### config.mk
export PLATFORM = asap7
export DESIGN_NAME = if_prefetch_unit_flat
export DESIGN_NICKNAME = d
export VERILOG_FILES = /design/src/rtl/riscv_pkg.sv /design/src/rtl/if_prefetch_unit_if.sv /design/src/rtl/if_prefetch_unit_fifo.sv /design/src/rtl/if_prefetch_unit.sv /design/src/flat_wrapper.sv
export SDC_FILE = /design/constraint.sdc
export NUM_CORES = 1
export LEC_CHECK = 0
export BUFFER_PORTS_ARGS = -buffer_cell BUFx2_ASAP7_75t_R
export CAP_MARGIN = 20
export CORE_AREA = 1 1 20.9 21.1
export CORNER = TC
export CTS_BUF_LIST = BUFx16f_ASAP7_75t_R
export DETAILED_ROUTE_END_ITERATION = 8
export DIE_AREA = 0 0 21.9 22.1
export PLACE_DENSITY = 0.86
export SYNTH_ARGS = -nofsm -noshare
export SYNTH_HDL_FRONTEND = slang
export SYNTH_SLANG_ARGS = --single-unit
### constraint.sdc
# times in ps, capacitances in fF
create_clock -name clk -period 1080 [get_ports clk]
set_clock_uncertainty 20 [all_clocks]
set_input_delay 162 -clock clk [delete_from_list [all_inputs] [get_ports clk]]
set_output_delay 162 -clock clk [all_outputs]
set_load 1 [all_outputs]
### src/rtl/riscv_pkg.sv
// Shared constants for the RISC-V pipeline stages.
package riscv_pkg;

    localparam int unsigned XLEN        = 32;
    localparam int unsigned INSTR_BYTES = 4;
    localparam logic [XLEN-1:0] NOP_HALT = 32'h0000_0000;

endpackage

### src/rtl/if_prefetch_unit_if.sv
// Instruction-memory request/response bus between the fetch unit (master)
// and instruction memory (slave). Responses return in request order.
interface if_prefetch_unit_if #(
    parameter int unsigned XLEN = riscv_pkg::XLEN
);

    logic            req;
    logic [XLEN-1:0] addr;
    logic            rvalid;
    logic [XLEN-1:0] rdata;

    modport master (output req, output addr, input rvalid, input rdata);
    modport slave  (input req, input addr, output rvalid, output rdata);

endinterface

### src/rtl/if_prefetch_unit_fifo.sv
// Synchronous prefetch FIFO: registered storage, so there is no empty
// bypass; flush empties it in one cycle.
module if_fifo #(
    parameter int unsigned WIDTH = 64,
    parameter int unsigned DEPTH = 4
) (
    input  logic                       clk,
    input  logic                       rst,
    input  logic                       flush,
    input  logic                       push,
    input  logic [WIDTH-1:0]           push_data,
    input  logic                       pop,
    output logic [WIDTH-1:0]           head,
    output logic                       full,
    output logic                       empty,
    output logic [$clog2(DEPTH):0]     count
);

    localparam int unsigned AW = $clog2(DEPTH);
    localparam int unsigned CW = AW + 1;

    logic [WIDTH-1:0] mem [DEPTH];
    logic [AW-1:0]    wr_ptr;
    logic [AW-1:0]    rd_ptr;
    logic [CW-1:0]    cnt;

    // Pointer and occupancy tracking; flush wins over push/pop.
    always_ff @(posedge clk) begin
        if (!rst || flush) begin
            wr_ptr <= '0;
            rd_ptr <= '0;
            cnt    <= '0;
        end else begin
            if (push) wr_ptr <= wr_ptr + 1'b1;
            if (pop)  rd_ptr <= rd_ptr + 1'b1;
            case ({push, pop})
                2'b10:   cnt <= cnt + 1'b1;
                2'b01:   cnt <= cnt - 1'b1;
                default: cnt <= cnt;
            endcase
        end
    end

    // Entry storage; no reset needed since occupancy gates visibility.
    always_ff @(posedge clk) begin
        if (push && !flush) mem[wr_ptr] <= push_data;
    end

    // Underflow guard: decode must never pop an empty queue.
    always_ff @(posedge clk) begin
        if (rst && !flush) assert (!(pop && empty));
    end

    always_comb begin
        head  = mem[rd_ptr];
        full  = (cnt == CW'(DEPTH));
        empty = (cnt == '0);
        count = cnt;
    end

endmodule

### src/rtl/if_prefetch_unit.sv
// Instruction-fetch stage: owns the fetch PC, issues credit-limited word
// requests, queues returned instructions and hands them to decode.
module if_prefetch_unit
    import riscv_pkg::*;
#(
    parameter int unsigned     XLEN     = 32,
    parameter int unsigned     DEPTH    = 4,
    parameter logic [XLEN-1:0] RESET_PC = 32'h0000_0000
) (
    input  logic                     clk,
    input  logic                     rst,
    if_prefetch_unit_if.master       imem,
    input  logic                     redirect_valid,
    input  logic [XLEN-1:0]          redirect_pc,
    output logic                     instr_valid,
    output logic [XLEN-1:0]          instr,
    output logic [XLEN-1:0]          pc,
    output logic [XLEN-1:0]          pc_plus4,
    input  logic                     decode_ready,
    output logic                     halted
);

    localparam int unsigned CW = $clog2(DEPTH) + 1;

    logic [XLEN-1:0]   fetch_pc;
    logic [XLEN-1:0]   rsp_pc;
    logic [XLEN-1:0]   target;
    logic [CW-1:0]     outstanding;
    logic [CW-1:0]     drop;
    logic [CW-1:0]     count;
    logic [CW:0]       credit_sum;
    logic [CW:0]       flush_sum;
    logic [CW-1:0]     drop_flush;
    logic              issue;
    logic              enq;
    logic              deq;
    logic              fifo_full;
    logic              fifo_empty;
    logic [2*XLEN-1:0] head;

    if_fifo #(
        .WIDTH (2 * XLEN),
        .DEPTH (DEPTH)
    ) u_fifo (
        .clk       (clk),
        .rst       (rst),
        .flush     (redirect_valid),
        .push      (enq),
        .push_data ({rsp_pc, imem.rdata}),
        .pop       (deq),
        .head      (head),
        .full      (fifo_full),
        .empty     (fifo_empty),
        .count     (count)
    );

    // Issue/credit decisions, drop reload value and decode-side outputs.
    always_comb begin
        target     = redirect_pc & ~XLEN'(3);
        credit_sum = {1'b0, count} + {1'b0, outstanding};
        // rst gates the request so nothing is issued that reset would forget.
        issue      = rst & !halted & !redirect_valid & (credit_sum < (CW+1)'(DEPTH));
        enq        = rst & !redirect_valid & imem.rvalid & (drop == '0);
        instr_valid = !fifo_empty & !redirect_valid;
        deq        = instr_valid & decode_ready;

        // Everything still in flight must be discarded after a redirect or
        // reset; a response arriving this very cycle is already consumed.
        flush_sum = {1'b0, outstanding} + {1'b0, drop};
        if (imem.rvalid && (flush_sum != '0)) flush_sum = flush_sum - 1'b1;
        drop_flush = (flush_sum > (CW+1)'(DEPTH)) ? CW'(DEPTH) : flush_sum[CW-1:0];

        imem.req  = issue;
        imem.addr = fetch_pc;

        instr    = fifo_empty ? '0 : head[XLEN-1:0];
        pc       = fifo_empty ? '0 : head[2*XLEN-1:XLEN];
        pc_plus4 = fifo_empty ? '0 : head[2*XLEN-1:XLEN] + XLEN'(INSTR_BYTES);
    end

    // Fetch PC, response PC, credit/drop counters and sticky halt.
    always_ff @(posedge clk) begin
        if (!rst) begin
            fetch_pc    <= RESET_PC;
            rsp_pc      <= RESET_PC;
            outstanding <= '0;
            drop        <= drop_flush;
            halted      <= 1'b0;
        end else if (redirect_valid) begin
            fetch_pc    <= target;
            rsp_pc      <= target;
            outstanding <= '0;
            drop        <= drop_flush;
            halted      <= 1'b0;
        end else begin
            if (issue) fetch_pc <= fetch_pc + XLEN'(INSTR_BYTES);
            case ({issue, enq})
                2'b10:   outstanding <= outstanding + 1'b1;
                2'b01:   outstanding <= outstanding - 1'b1;
                default: outstanding <= outstanding;
            endcase
            if (imem.rvalid && (drop != '0)) drop <= drop - 1'b1;
            if (enq) begin
                // Responses are in order, so the next kept one is rsp_pc.
                rsp_pc <= rsp_pc + XLEN'(INSTR_BYTES);
                if (imem.rdata == XLEN'(NOP_HALT)) halted <= 1'b1;
            end
        end
    end

    // The credit rule must keep enqueues away from a full queue.
    always_ff @(posedge clk) begin
        if (rst) assert (!(enq && fifo_full));
    end

endmodule

### src/flat_wrapper.sv
// flat-port wrapper written by rule: the top's interface ports become plain ports
module if_prefetch_unit_flat import riscv_pkg::*;
#(
    parameter int unsigned     XLEN     = 32,
    parameter int unsigned     DEPTH    = 4,
    parameter logic [XLEN-1:0] RESET_PC = 32'h0000_0000
)
  (clk, rst, redirect_valid, redirect_pc, instr_valid, instr, pc, pc_plus4, decode_ready, halted, imem_req, imem_addr, imem_rvalid, imem_rdata);
  if_prefetch_unit_if #(.XLEN(XLEN)) imem_i ();
  input  logic clk;
  input  logic rst;
  input  logic redirect_valid;
  input  logic [XLEN-1:0] redirect_pc;
  output logic instr_valid;
  output logic [XLEN-1:0] instr;
  output logic [XLEN-1:0] pc;
  output logic [XLEN-1:0] pc_plus4;
  input  logic decode_ready;
  output logic halted;
  output wire logic [$bits(imem_i.req)-1:0] imem_req;
  output wire logic [$bits(imem_i.addr)-1:0] imem_addr;
  input wire logic [$bits(imem_i.rvalid)-1:0] imem_rvalid;
  input wire logic [$bits(imem_i.rdata)-1:0] imem_rdata;
  assign imem_req = imem_i.req;
  assign imem_addr = imem_i.addr;
  assign imem_i.rvalid = imem_rvalid;
  assign imem_i.rdata = imem_rdata;
  if_prefetch_unit #(.XLEN(XLEN), .DEPTH(DEPTH), .RESET_PC(RESET_PC)) u_core (.clk(clk), .rst(rst), .imem(imem_i), .redirect_valid(redirect_valid), .redirect_pc(redirect_pc), .instr_valid(instr_valid), .instr(instr), .pc(pc), .pc_plus4(pc_plus4), .decode_ready(decode_ready), .halted(halted));
endmodule
After elaboration in Yosys (flattened, before gate mapping)
Memories as Yosys holds them, arrays and structs flattened. A register that Yosys moved wholly into a read port is not among the register bits.
Index checks and enable logic that the tools add are counted.
{"block": "totals", "output_inout_bits": 131, "n_memories": 1, "input_bits": 69, "elab_cells": 77, "rom_bits": 0, "latchBits": 0, "mem_bits_rw": 256, "register_bits": 78}
{"memory": "u_core.u_fifo.mem", "depth": 4, "width": 64, "rd": 1, "rd_ports_with_merged_regs": 1, "write_ports": 1, "line_no": "if_prefetch_unit_fifo.sv:22", "rtl": "logic [WIDTH-1:0] mem [DEPTH];"}
{"block": "op_classes", "n_addsub": 13, "n_bitwise": 9, "muxes": 18, "n_div": 0, "eq_ne": 5, "n_lt_le_gt_ge": 2, "reduce_logical": 19, "n_mul": 0, "shifts": 0}
{"op": "$mux 32", "n": 7}
{"op": "$add 32x3->32 const B", "n": 3}
{"op": "$logic_not 32->1", "n": 1}
{"op": "$mux 3", "n": 4}
{"op": "$pmux 3 s2", "n": 2}
{"op": "$sub 3x1->3 const B", "n": 3}
{"op": "$add 3x3->4", "n": 2}
{"op": "$and 1x1->1", "n": 8}
{"op": "$reduce_bool 2->1", "n": 4}
{"op": "$add 3x1->3 const B", "n": 2}
{"op": "$logic_not 3->1", "n": 2}
{"op": "$add 2x1->2 const B", "n": 2}
{"op": "$eq 2x1->1 const B", "n": 2}
{"op": "$eq 2x2->1 const B", "n": 2}
{"op": "$gt 4x3->1 const B", "n": 1}
{"op": "$logic_not 1->1", "n": 4}
{"op": "$lt 4x3->1 const B", "n": 1}
{"op": "$mux 2", "n": 2}
{"op": "$mux 4", "n": 1}
{"op": "$reduce_bool 4->1", "n": 1}
{"op": "$sub 4x1->4 const B", "n": 1}
{"op": "$logic_and 1x1->1", "n": 3}
{"op": "$ne 3x1->1 const B", "n": 1}
{"op": "$reduce_bool 3->1", "n": 1}
{"op": "5 further kinds", "n": 6}

Logic depth before layout (Yosys ltp)
Gate-level depths: netlist of run 1.
{"block": "depth", "ltp_word": 8, "ltp_mapped": 11, "mapped_depth_nobuf": 10}

By module
From an unflattened synthesis of run 1, not the netlist that was laid out.
{"block": "unflattened", "hier_cells": 2071, "area_unflattened_um2": 259.057}
{"mod": "if_fifo", "seq_area_each_um2": 77.274, "n_inst": 1, "cells_per_inst": 1365, "area_per_inst_um2": 178.518}
{"mod": "if_prefetch_unit", "seq_area_each_um2": 19.537, "n_inst": 1, "cells_per_inst": 706, "area_per_inst_um2": 80.540}

Worst setup path after synthesis of run 1
OpenSTA, ideal clock, no wires.
{"block": "synth_path", "path_kind": "flip-flop to output port", "startpoint": "reg with a tool-made name", "endpoint": "out pc_plus4[31]", "path_slack_ps": 544.1, "path_buffers": 3, "required_time_ps": 898.0, "path_stages_with_launch": 11, "arrival_ps": 353.9, "cell_sequence": "DFFHQNx1 BUFx2 INVx1 BUFx3 BUFx2 OA211x2 AO21x1 AND4x1 AND4x1 AND3x1 NOR3x1"}
{"item": "to (decl)", "line_no": "flat_wrapper.sv:17", "rtl": "output logic [XLEN-1:0] pc_plus4;"}

==> results of run 1 <==
-- registers in the layout, indices dropped and copies added (netlist names), named ones only --
register              cells
u_core.u_fifo.mem       248
u_core.imem.addr         30
u_core.rsp_pc            30
u_core.drop               3
u_core.outstanding        3
u_core.u_fifo.count       3
u_core.u_fifo.rd_ptr      2
u_core.u_fifo.wr_ptr      2
u_core.halted             1
-- cell usage in the layout (no fill, tap or decap), types with 16 or more instances in the layout --
cell type / n
AO21x1: 183
AND3x1: 51
BUFx2: 191
BUFx16f: 20
OR2x2: 24
XOR2x2: 16
OA211x2: 103
OAI21x1: 18
AO32x1: 25
NOR2x1: 101
OR3x1: 42
OA21x2: 123
NAND2x1: 181
AO211x2: 24
BUFx3: 18
XNOR2x2: 19
AOI21x1: 97
AND2x2: 250
OR4x1: 24
INVx1: 167
DFFHQNx1: 322
-- cell families (layout without fill, tap and decap cells) --
logic type	count (synthesis)	in the layout
compound gates	595	595
fa+ha+maj	3	3
flops	324	324
simple gates	706	706
buf+inv	324	407
other cells	1	6
xor+xnor	36	36
-- area by class of cell --
cell class / instances / share of cell area
multi-input cells: 1340 / 0.512
flip-flops and latches: 324 / 0.357
repair buffers: 212 / 0.0601
inverters: 165 / 0.0273
clock buffers: 20 / 0.0242
well taps: 148 / 0.0163
clock inverters: 10 / 0.00253
tie cells: 6 / 0.000991
-- metal layers --
| metal | share of wire | global-route usage |
|---|---|---|
| M2 | 0.39 | 0.309 |
| M3 | 0.47 | 0.242 |
| M4 | 0.12 | 0.0265 |
| M5 | 0.022 | 0.0188 |
| M6 | 0 | 0 |
| M7 | 0 | 0 |
-- where the power goes --
group          switching, W  total (W)  internal [W]
clock network      0.000124   0.000255      0.000131
logic              0.000127   0.000290      0.000162
registers         0.0000482   0.000497      0.000448
total              0.000299    0.00104      0.000742
-- per-stage QoR --
stage               hold slack (ps)  utilization  total power, W  worst slack (ps)
finish                         32.0        0.667         0.00104               242
global route                   33.5        0.667         0.00107               214
CTS                            32.4        0.667         0.00104               237
detailed placement             32.4        0.649        0.000797               315
global placement               31.6        0.649        0.000791               315
floorplan                      30.1            -        0.000758               544
-- how the worst max path moves through the flow --
stage,startpoint,to,slack (ps),cells after the start
3_3_place_gp,register,pc_plus4[29],315,10
5_1_grt,register,pc_plus4[29],214,10
6_report,register,pc_plus4[29],242,10
2_1_floorplan,register,pc_plus4[31],544,10
4_1_cts,register,pc_plus4[29],237,10
3_5_place_dp,register,pc_plus4[29],315,10
-- worst register-to-register path: cells and delay by family (launching register included) --
family / cells / stage delay, ps
buf+inv: 1 / 119
compound gates: 1 / 28
flops: 1 / 79
simple gates: 4 / 301
==> metrics.yaml, run 1 <==
final_layout:
  instances_no_fill: 2225
  seq_area_um2: 94.5
  multiInputGateArea_um2: 136
  syn_to_final_growth_pct: 6.37
  layout-drive-gt1-share: 0.390
  nets: 2138
  antenna-diode-count: 0
  final_area_um2: 265
  fill_cells: 1982
logic_synthesis:
  synthCells: 1989
  synth_area_per_cell_um2: 0.125
  synthArstFlopShare: 0
  yosys.area.top_type: "DFFHQNx1"
  synthSimpleGateAreaFrac: 0.254
  synth-seq-cells: 324
  synth_comb_area_leader: "compound AO/OA/AOI/OAI gates"
  synth_cell_types: 36
  yosys_warnings: 1
  synth_compound_area_frac: 0.265
  post-synth-top-count-cell: "DFFHQNx1"
  synth_common_cells: "DFFHQNx1, AND2x2, AO21x1"
  syn-cell-area_um2: 249
  synthTopCellsByArea: "DFFHQNx1, AND2x2, AO21x1, NAND2x1, OA21x2"
  synth_flop_cell: "DFFHQNx1"
  synth_adder_area_share: 0.00217
  synth_xor_area_frac: 0.0232
  synth_top_area_frac: 0.379
  ys_seq_area_frac: 0.379
sta:
  tightestPinTransition_ps: 296
  final-setup-viol-count: 0
  period_share: 0.776
  fmaxAchievable_mhz: 1190
  finalCriticalPeriod_ps: 838
  tns_ps: 0
  rsz0062_at_grt: "no"
  slew_viol_final: 0
  hold_viol_final: 0
  relSlewSlack: 0.0755
clock_tree:
  htree_num_levels: 1
  root_buffer: "BUFx16f"
  cts.reportedPaths.clkPinSlew_ps: 17
  clockBufferDepth: 3
  cts_buffers: 18
  clk_latency_ps: 73
  hold_buffers: 0
  cts_tree: "built"
  numClockSinks: 324
  cts_setup_buffers: 0
  cts_resized: 0
floorplan:
  initial_core_util: 0.627
  io_pins: 200
  die-area_um2: 484
  coreArea_um2: 397
  die_w_um: 21.9
  dieHeight_um: 22.1
  std_cell_rows: 74
placed_design:
  place_area_um2: 258
  io_buffers: 191
  dp.cells: 2195
  routabilityCongestion: 0.555
  dp_hpwl_mm: 3.35
setup_path:
  path_class: "reg -> out"
  critPathLaunchType: "register"
  crit_path_max_incr_delay_ps: 83
  ff2ff_path_depth: 6
  path_max_fanout: 64
  reg2reg_slack_ps: 524
  r2r-end: "u_core.u_fifo.mem[1][6]"
  critical_path.cell_chain: "BUFx3 -> INVx2 -> BUFx3 -> OA211x2 -> OA222x2 -> AND4x1 -> AND3x1 -> AND3x1 -> OA21x2 -> BUFx2"
  worstReg2RegStart: "u_core.drop[0]"
  cp_top_family: "simple AND/OR/NAND/NOR gates"
  path_buf_inv: 4
  required_ps: 898
  crit_arrival_ps: 656
  endpoint_kind: "output pin"
  critical_path.slowest_cell: "AND4x1"
routing:
  wl_mm: 5.02
  routed_via_density: 7.86
  wl_m2_mm: 1.98
  drtIter0Drc: 406
  wl_m3_mm: 2.34
  drc: 0
  final_antenna_net_count: 0
  wl_m4_um: 587
  first_pass_iters: 6
  wl_per_cell_um: 2.26
  vias: 17500
pwr:
  power_density_nw_per_um2: 3930
  p_leak_nw: 261
  peakVddDrop_uv: 1540
min_path:
  hp-start: "u_core.u_fifo.mem[2][57]"
  min_to: "u_core.u_fifo.mem[2][57]"
  min_path_cells: 1
  hp-class: "reg -> reg"
grt:
  grt_pass1_wl_mm: 7.95
  first_global_vias: 16000
  grt_max_degree: 129
  track_usage: 0.123
  overflow: 0
job:
  maxCapViolCount: 0
status:
  outcome: "finished, final reports clean"
Power figures use the tool's default switching activity.
==> run 2: changes to the inputs <==
CORE_AREA = 1 1 22.6 22.8   (was 1 1 20.9 21.1)
DIE_AREA = 0 0 23.6 23.8   (was 0 0 21.9 22.1)
PLACE_DENSITY = 0.78   (was 0.86)
clock period = 730 ps   (was 1080 ps; I/O delays follow)
==> metrics.yaml, run 2 (synthesis results as in run 1) <==
sta:
  tightestPinTransition_ps: 239  # -56.7 ps
  final-setup-viol-count: 0  # unchanged
  finalCriticalPeriod_ps: 702
  fmaxAchievable_mhz: 1420
  tns_ps: 0  # unchanged
  slew_viol_final: 0  # unchanged
  period_share: 0.962
  relSlewSlack: 0.253  # +0.177
  hold_viol_final: 0  # unchanged
  final.setup.worst_slack_ps: 28.0  # -214 ps
  rsz0062_at_grt: "no"
floorplan:
  io_pins: 200  # unchanged
  dieHeight_um: 23.8  # +7.7%
  die_w_um: 23.6  # +7.8%
  coreArea_um2: 465  # +17%
  die-area_um2: 562  # +16%
  initial_core_util: 0.535  # -0.0921
  std_cell_rows: 80  # +8.1%
routing:
  wl_mm: 5.23  # +4.0%
  wl_per_cell_um: 2.32  # +2.7%
  drc: 0  # unchanged
  vias: 17400  # -0.74%
  final_antenna_net_count: 0  # unchanged
  routed_via_density: 7.70  # -2.0%
  drtIter0Drc: 399  # -1.7%
  first_pass_iters: 5  # -1
min_path:
  hp-class: "reg -> reg"
final_layout:
  final_cell_mix: "DFFHQNx1, AND2x2, BUFx2"
  largest_reg_flops: 248  # unchanged
  regMostFlops: "u_core.u_fifo.mem"
  postLayoutCoreUtil: 0.573  # -0.0946
  layout-drive-gt1-share: 0.396  # +0.00591
  nets: 2153  # +0.70%
  layout_commonest_cell: "DFFHQNx1"
  syn_to_final_growth_pct: 7.01
  antenna-diode-count: 0  # unchanged
  multiInputGateArea_um2: 136  # unchanged
  fill_cells: 2395  # +21%
  final_area_um2: 267  # +0.60%
  seq_area_um2: 94.5  # unchanged
clock_tree:
  hold_buffers: 0  # unchanged
  cts_resized: 0  # unchanged
  cts.reportedPaths.clkPinSlew_ps: 17  # about the same
  root_buffer: "BUFx16f"
  numClockSinks: 324  # unchanged
  clk_latency_ps: 73  # about the same
  cts_buffers: 18  # unchanged
  clockBufferDepth: 3  # unchanged
  cts_setup_buffers: 0  # unchanged
  cts_tree: "built"
  htree_num_levels: 1  # unchanged
grt:
  grt_max_degree: 108  # -16%
  track_usage: 0.110  # -0.0130
  overflow: 0  # unchanged
  first_global_vias: 16000  # -0.12%
  grt_pass1_wl_mm: 8.18  # +2.9%
setup_path:
  crit_arrival_ps: 573  # -83 ps
  required_ps: 601  # -297 ps
  critPathLaunchType: "register"
  endpoint_kind: "output pin"
  path_max_fanout: 107  # +67%
  reg2reg_slack_ps: 248  # -276 ps
  path_class: "reg -> out"
placed_design:
  routabilityCongestion: 0.553  # -0.29%
  io_buffers: 191  # unchanged
  dp_slack_ps: 128  # -187 ps
  dp_hpwl_mm: 3.58  # +6.9%
  place_area_um2: 260  # +0.69%
pwr:
  power_density_nw_per_um2: 5750  # +46%
  peakVddDrop_uv: 3890  # +150%
  p_leak_nw: 264  # +0.99%
job:
  maxCapViolCount: 0  # unchanged
status:
  outcome: "finished, final reports clean"
-- run 2: cell types whose count changed in the layout (fill, tap and decap cells not counted) --
cell     delta
INVx2       +5
INVx3       +2
INVx1       -2
INVx6       -1
BUFx3      +13
INVx5       -1
BUFx16f     -1
BUFx6f      +2
-- run 2: final cells by class --
type	count	share of cell area
timing repair buffer	227	0.0651
clock buffer	19	0.0229
tie	6	0.000985
tap	160	0.0175
multi-input combinational	1340	0.509
inverter	165	0.0271
sequential	324	0.355
clock inverter	13	0.00301
-- run 2: report_power, final --
group | switching, W | leakage (nW) | internal (W)
clock network | 0.000184 | 10.5 | 0.000185
registers | 0.0000711 | 71.6 | 0.000663
logic | 0.000189 | 182 | 0.000241
total | 0.000444 | 264 | 0.00109
-- run 2: worst max-delay path, cell delays in order, from the launching register on --
cell and delay (ps):
DFFHQNx3 106, BUFx6f 60, AND2x2 57, AO211x2 27, AOI22x1 17, AND3x1 31, AND3x1 61, AND3x1 42
OA21x2 24, BUFx2 18
-- run 2: per-stage QoR --
step / std cells / hold WS (ps) / power, W
after floorplan: 1994 / 30.1 / 0.00112
after global placement: 2222 / 31.7 / 0.00117
after detailed placement: 2222 / 31.9 / 0.00118
after CTS: 2254 / 31.8 / 0.00154
after global routing: 2254 / 33.0 / 0.00158
final: 2254 / 31.4 / 0.00153
-- run 2: final timing paths --
kind,startpoint,to,cells after the start
min reg2reg,u_core.u_fifo.mem[0][52],u_core.u_fifo.mem[0][52],1
min,u_core.u_fifo.mem[0][52],u_core.u_fifo.mem[0][52],1
max reg2reg,u_core.drop[0],u_core.u_fifo.mem[0][11],6
max,register,pc_plus4[29],9
-- run 2: routing by layer --
metal | part of all wire | routed length, um | GRT usage
M3 | 0.45 | 2360 | 0.210
M7 | 0 | 0 | 0
M4 | 0.11 | 589 | 0.0277
M2 | 0.41 | 2150 | 0.280
M6 | 0 | 0 | 0
M5 | 0.023 | 119 | 0.0175
==> run 3: changes to the inputs <==
RECOVER_POWER = 100   (was not set)
==> metrics.yaml, run 3 (synthesis results as in run 1) <==
setup_path:
  cp_top_family: "simple AND/OR/NAND/NOR gates"
  critical_path.cell_chain: "BUFx6f -> AND2x2 -> AO211x2 -> AOI22x1 -> AND3x1 -> AND3x1 -> AND3x1 -> OA21x2 -> BUFx2"
  critical_path.slowest_cell: "DFFHQNx3"
  reg2reg_slack_ps: 214  # -34 ps
  crit_top_cell: "AND3x1"
  crit_arrival_ps: 573  # about the same
  critPathLaunchType: "register"
  endpoint_kind: "output pin"
  path_class: "reg -> out"
  path_buf_inv: 2  # unchanged
  required_ps: 601  # about the same
  path_max_fanout: 107  # unchanged
  crit_path_max_incr_delay_ps: 106  # about the same
final_layout:
  postLayoutCoreUtil: 0.572  # -0.00103
  antenna-diode-count: 0  # unchanged
  multiInputGateArea_um2: 136  # unchanged
  fill_cells: 2406  # +0.46%
  regMostFlops: "u_core.u_fifo.mem"
  syn_to_final_growth_pct: 6.82
  nets: 2153  # unchanged
  largest_reg_flops: 248  # unchanged
  final_cell_mix: "DFFHQNx1, AND2x2, BUFx2"
  layout_commonest_cell: "DFFHQNx1"
  layout-drive-gt1-share: 0.395  # -0.000478
  seq_area_um2: 94.5  # unchanged
clock_tree:
  clk_latency_ps: 73  # about the same
  numClockSinks: 324  # unchanged
  cts_setup_buffers: 0  # unchanged
  cts.reportedPaths.clkPinSlew_ps: 17  # about the same
  cts_buffers: 18  # unchanged
  cts_tree: "built"
  cts_resized: 0  # unchanged
  root_buffer: "BUFx16f"
  htree_num_levels: 1  # unchanged
  hold_buffers: 0  # unchanged
  clockBufferDepth: 3  # unchanged
sta:
  relSlewSlack: -0.0583  # -0.311
  hold_viol_final: 0  # unchanged
  fmaxAchievable_mhz: 1420  # -0.13%
  finalCriticalPeriod_ps: 703  # +0.908 ps
  period_share: 0.963  # +0.00124
  slew_viol_final: 80  # +80
  final-setup-viol-count: 0  # unchanged
  rsz0062_at_grt: "no"
  tns_ps: 0  # unchanged
  tightestPinTransition_ps: 339  # +99.5 ps
min_path:
  hp-class: "reg -> reg"
floorplan:
  coreArea_um2: 465  # unchanged
  die-area_um2: 562  # unchanged
  initial_core_util: 0.535  # unchanged
  dieHeight_um: 23.8  # unchanged
  die_w_um: 23.6  # unchanged
  io_pins: 200  # unchanged
  std_cell_rows: 80  # unchanged
job:
  maxCapViolCount: 0  # unchanged
grt:
  track_usage: 0.110  # unchanged
  grt_max_degree: 108  # unchanged
  overflow: 0  # unchanged
  grt_pass1_wl_mm: 8.18  # unchanged
  first_global_vias: 16000  # unchanged
routing:
  final_antenna_net_count: 0  # unchanged
  wl_mm: 5.22  # about the same
  drc: 0  # unchanged
  first_pass_iters: 5  # unchanged
  vias: 17400  # +0.32%
  drtIter0Drc: 419  # +5.0%
  wl_m4_um: 600  # +1.9%
  wl_m2_mm: 2.15  # -0.19%
  wl_per_cell_um: 2.32  # about the same
  wl_m3_mm: 2.36  # -0.34%
  routed_via_density: 7.72  # +0.32%
placed_design:
  dp_hpwl_mm: 3.58  # unchanged
  routabilityCongestion: 0.553  # unchanged
  io_buffers: 191  # unchanged
pwr:
  peakVddDrop_uv: 3880  # about the same
  p_leak_nw: 262  # -0.69%
  power_density_nw_per_um2: 5760  # +0.12%
status:
  outcome: "complete, but fails checks"
  failed_checks: "max-slew violations"
==> run 3: worst register-to-register path: cells and delay by family (launching register included) <==
kind	cells	stage delay, ps
buf+inv	1	150
flops	1	81
compound gates	1	18
simple gates	4	231
==> run 3: final timing paths <==
kind	startpoint	endpoint	cells after the start
worst max register to register	u_core.drop[0]	u_core.u_fifo.mem[3][30]	6
worst min register to register	u_core.u_fifo.mem[0][52]	u_core.u_fifo.mem[0][52]	1
worst max-delay path	register	pc_plus4[29]	9
worst min-delay path	u_core.u_fifo.mem[0][52]	u_core.u_fifo.mem[0][52]	1
==> run 3: power by group <==
part	total (W)	switching (W)	internal [W]	leakage [nW]
Clock	0.000369	0.000184	0.000185	10.5
Sequential	0.000734	0.0000712	0.000663	71.6
Combinational	0.000430	0.000189	0.000241	180
==> run 3: layout make-up <==
class | count | area share
flip-flops and latches | 324 | 0.355
repair buffers | 227 | 0.0635
multi-input cells | 1340 | 0.510
tie cells | 6 | 0.000986
clock buffers | 19 | 0.0229
clock inverters | 13 | 0.00301
well taps | 160 | 0.0175
inverters | 165 | 0.0271
==> run 3: layer usage <==
layer | GRT usage | vias up | share of wire
M3 | 0.210 | 1015 | 0.45
M2 | 0.280 | 9439 | 0.41
M6 | 0 | 0 | 0
M1 | - | 6844 | -
M4 | 0.0277 | 111 | 0.11
M5 | 0.0175 | 0 | 0.023
M7 | 0 | - | 0
==> run 3: stage by stage <==
step           power, W  worst slack, ps  hold WS, ps  cell area [um2]  cells
3_3_place_gp    0.00117              131         31.7              260   2222
2_1_floorplan   0.00112              247         30.1              249   1994
4_1_cts         0.00154             46.3         31.8              267   2254
5_1_grt         0.00158             12.0         33.0              266   2254
3_5_place_dp    0.00118              128         31.9              260   2222
6_report        0.00153             27.1         31.4              266   2254
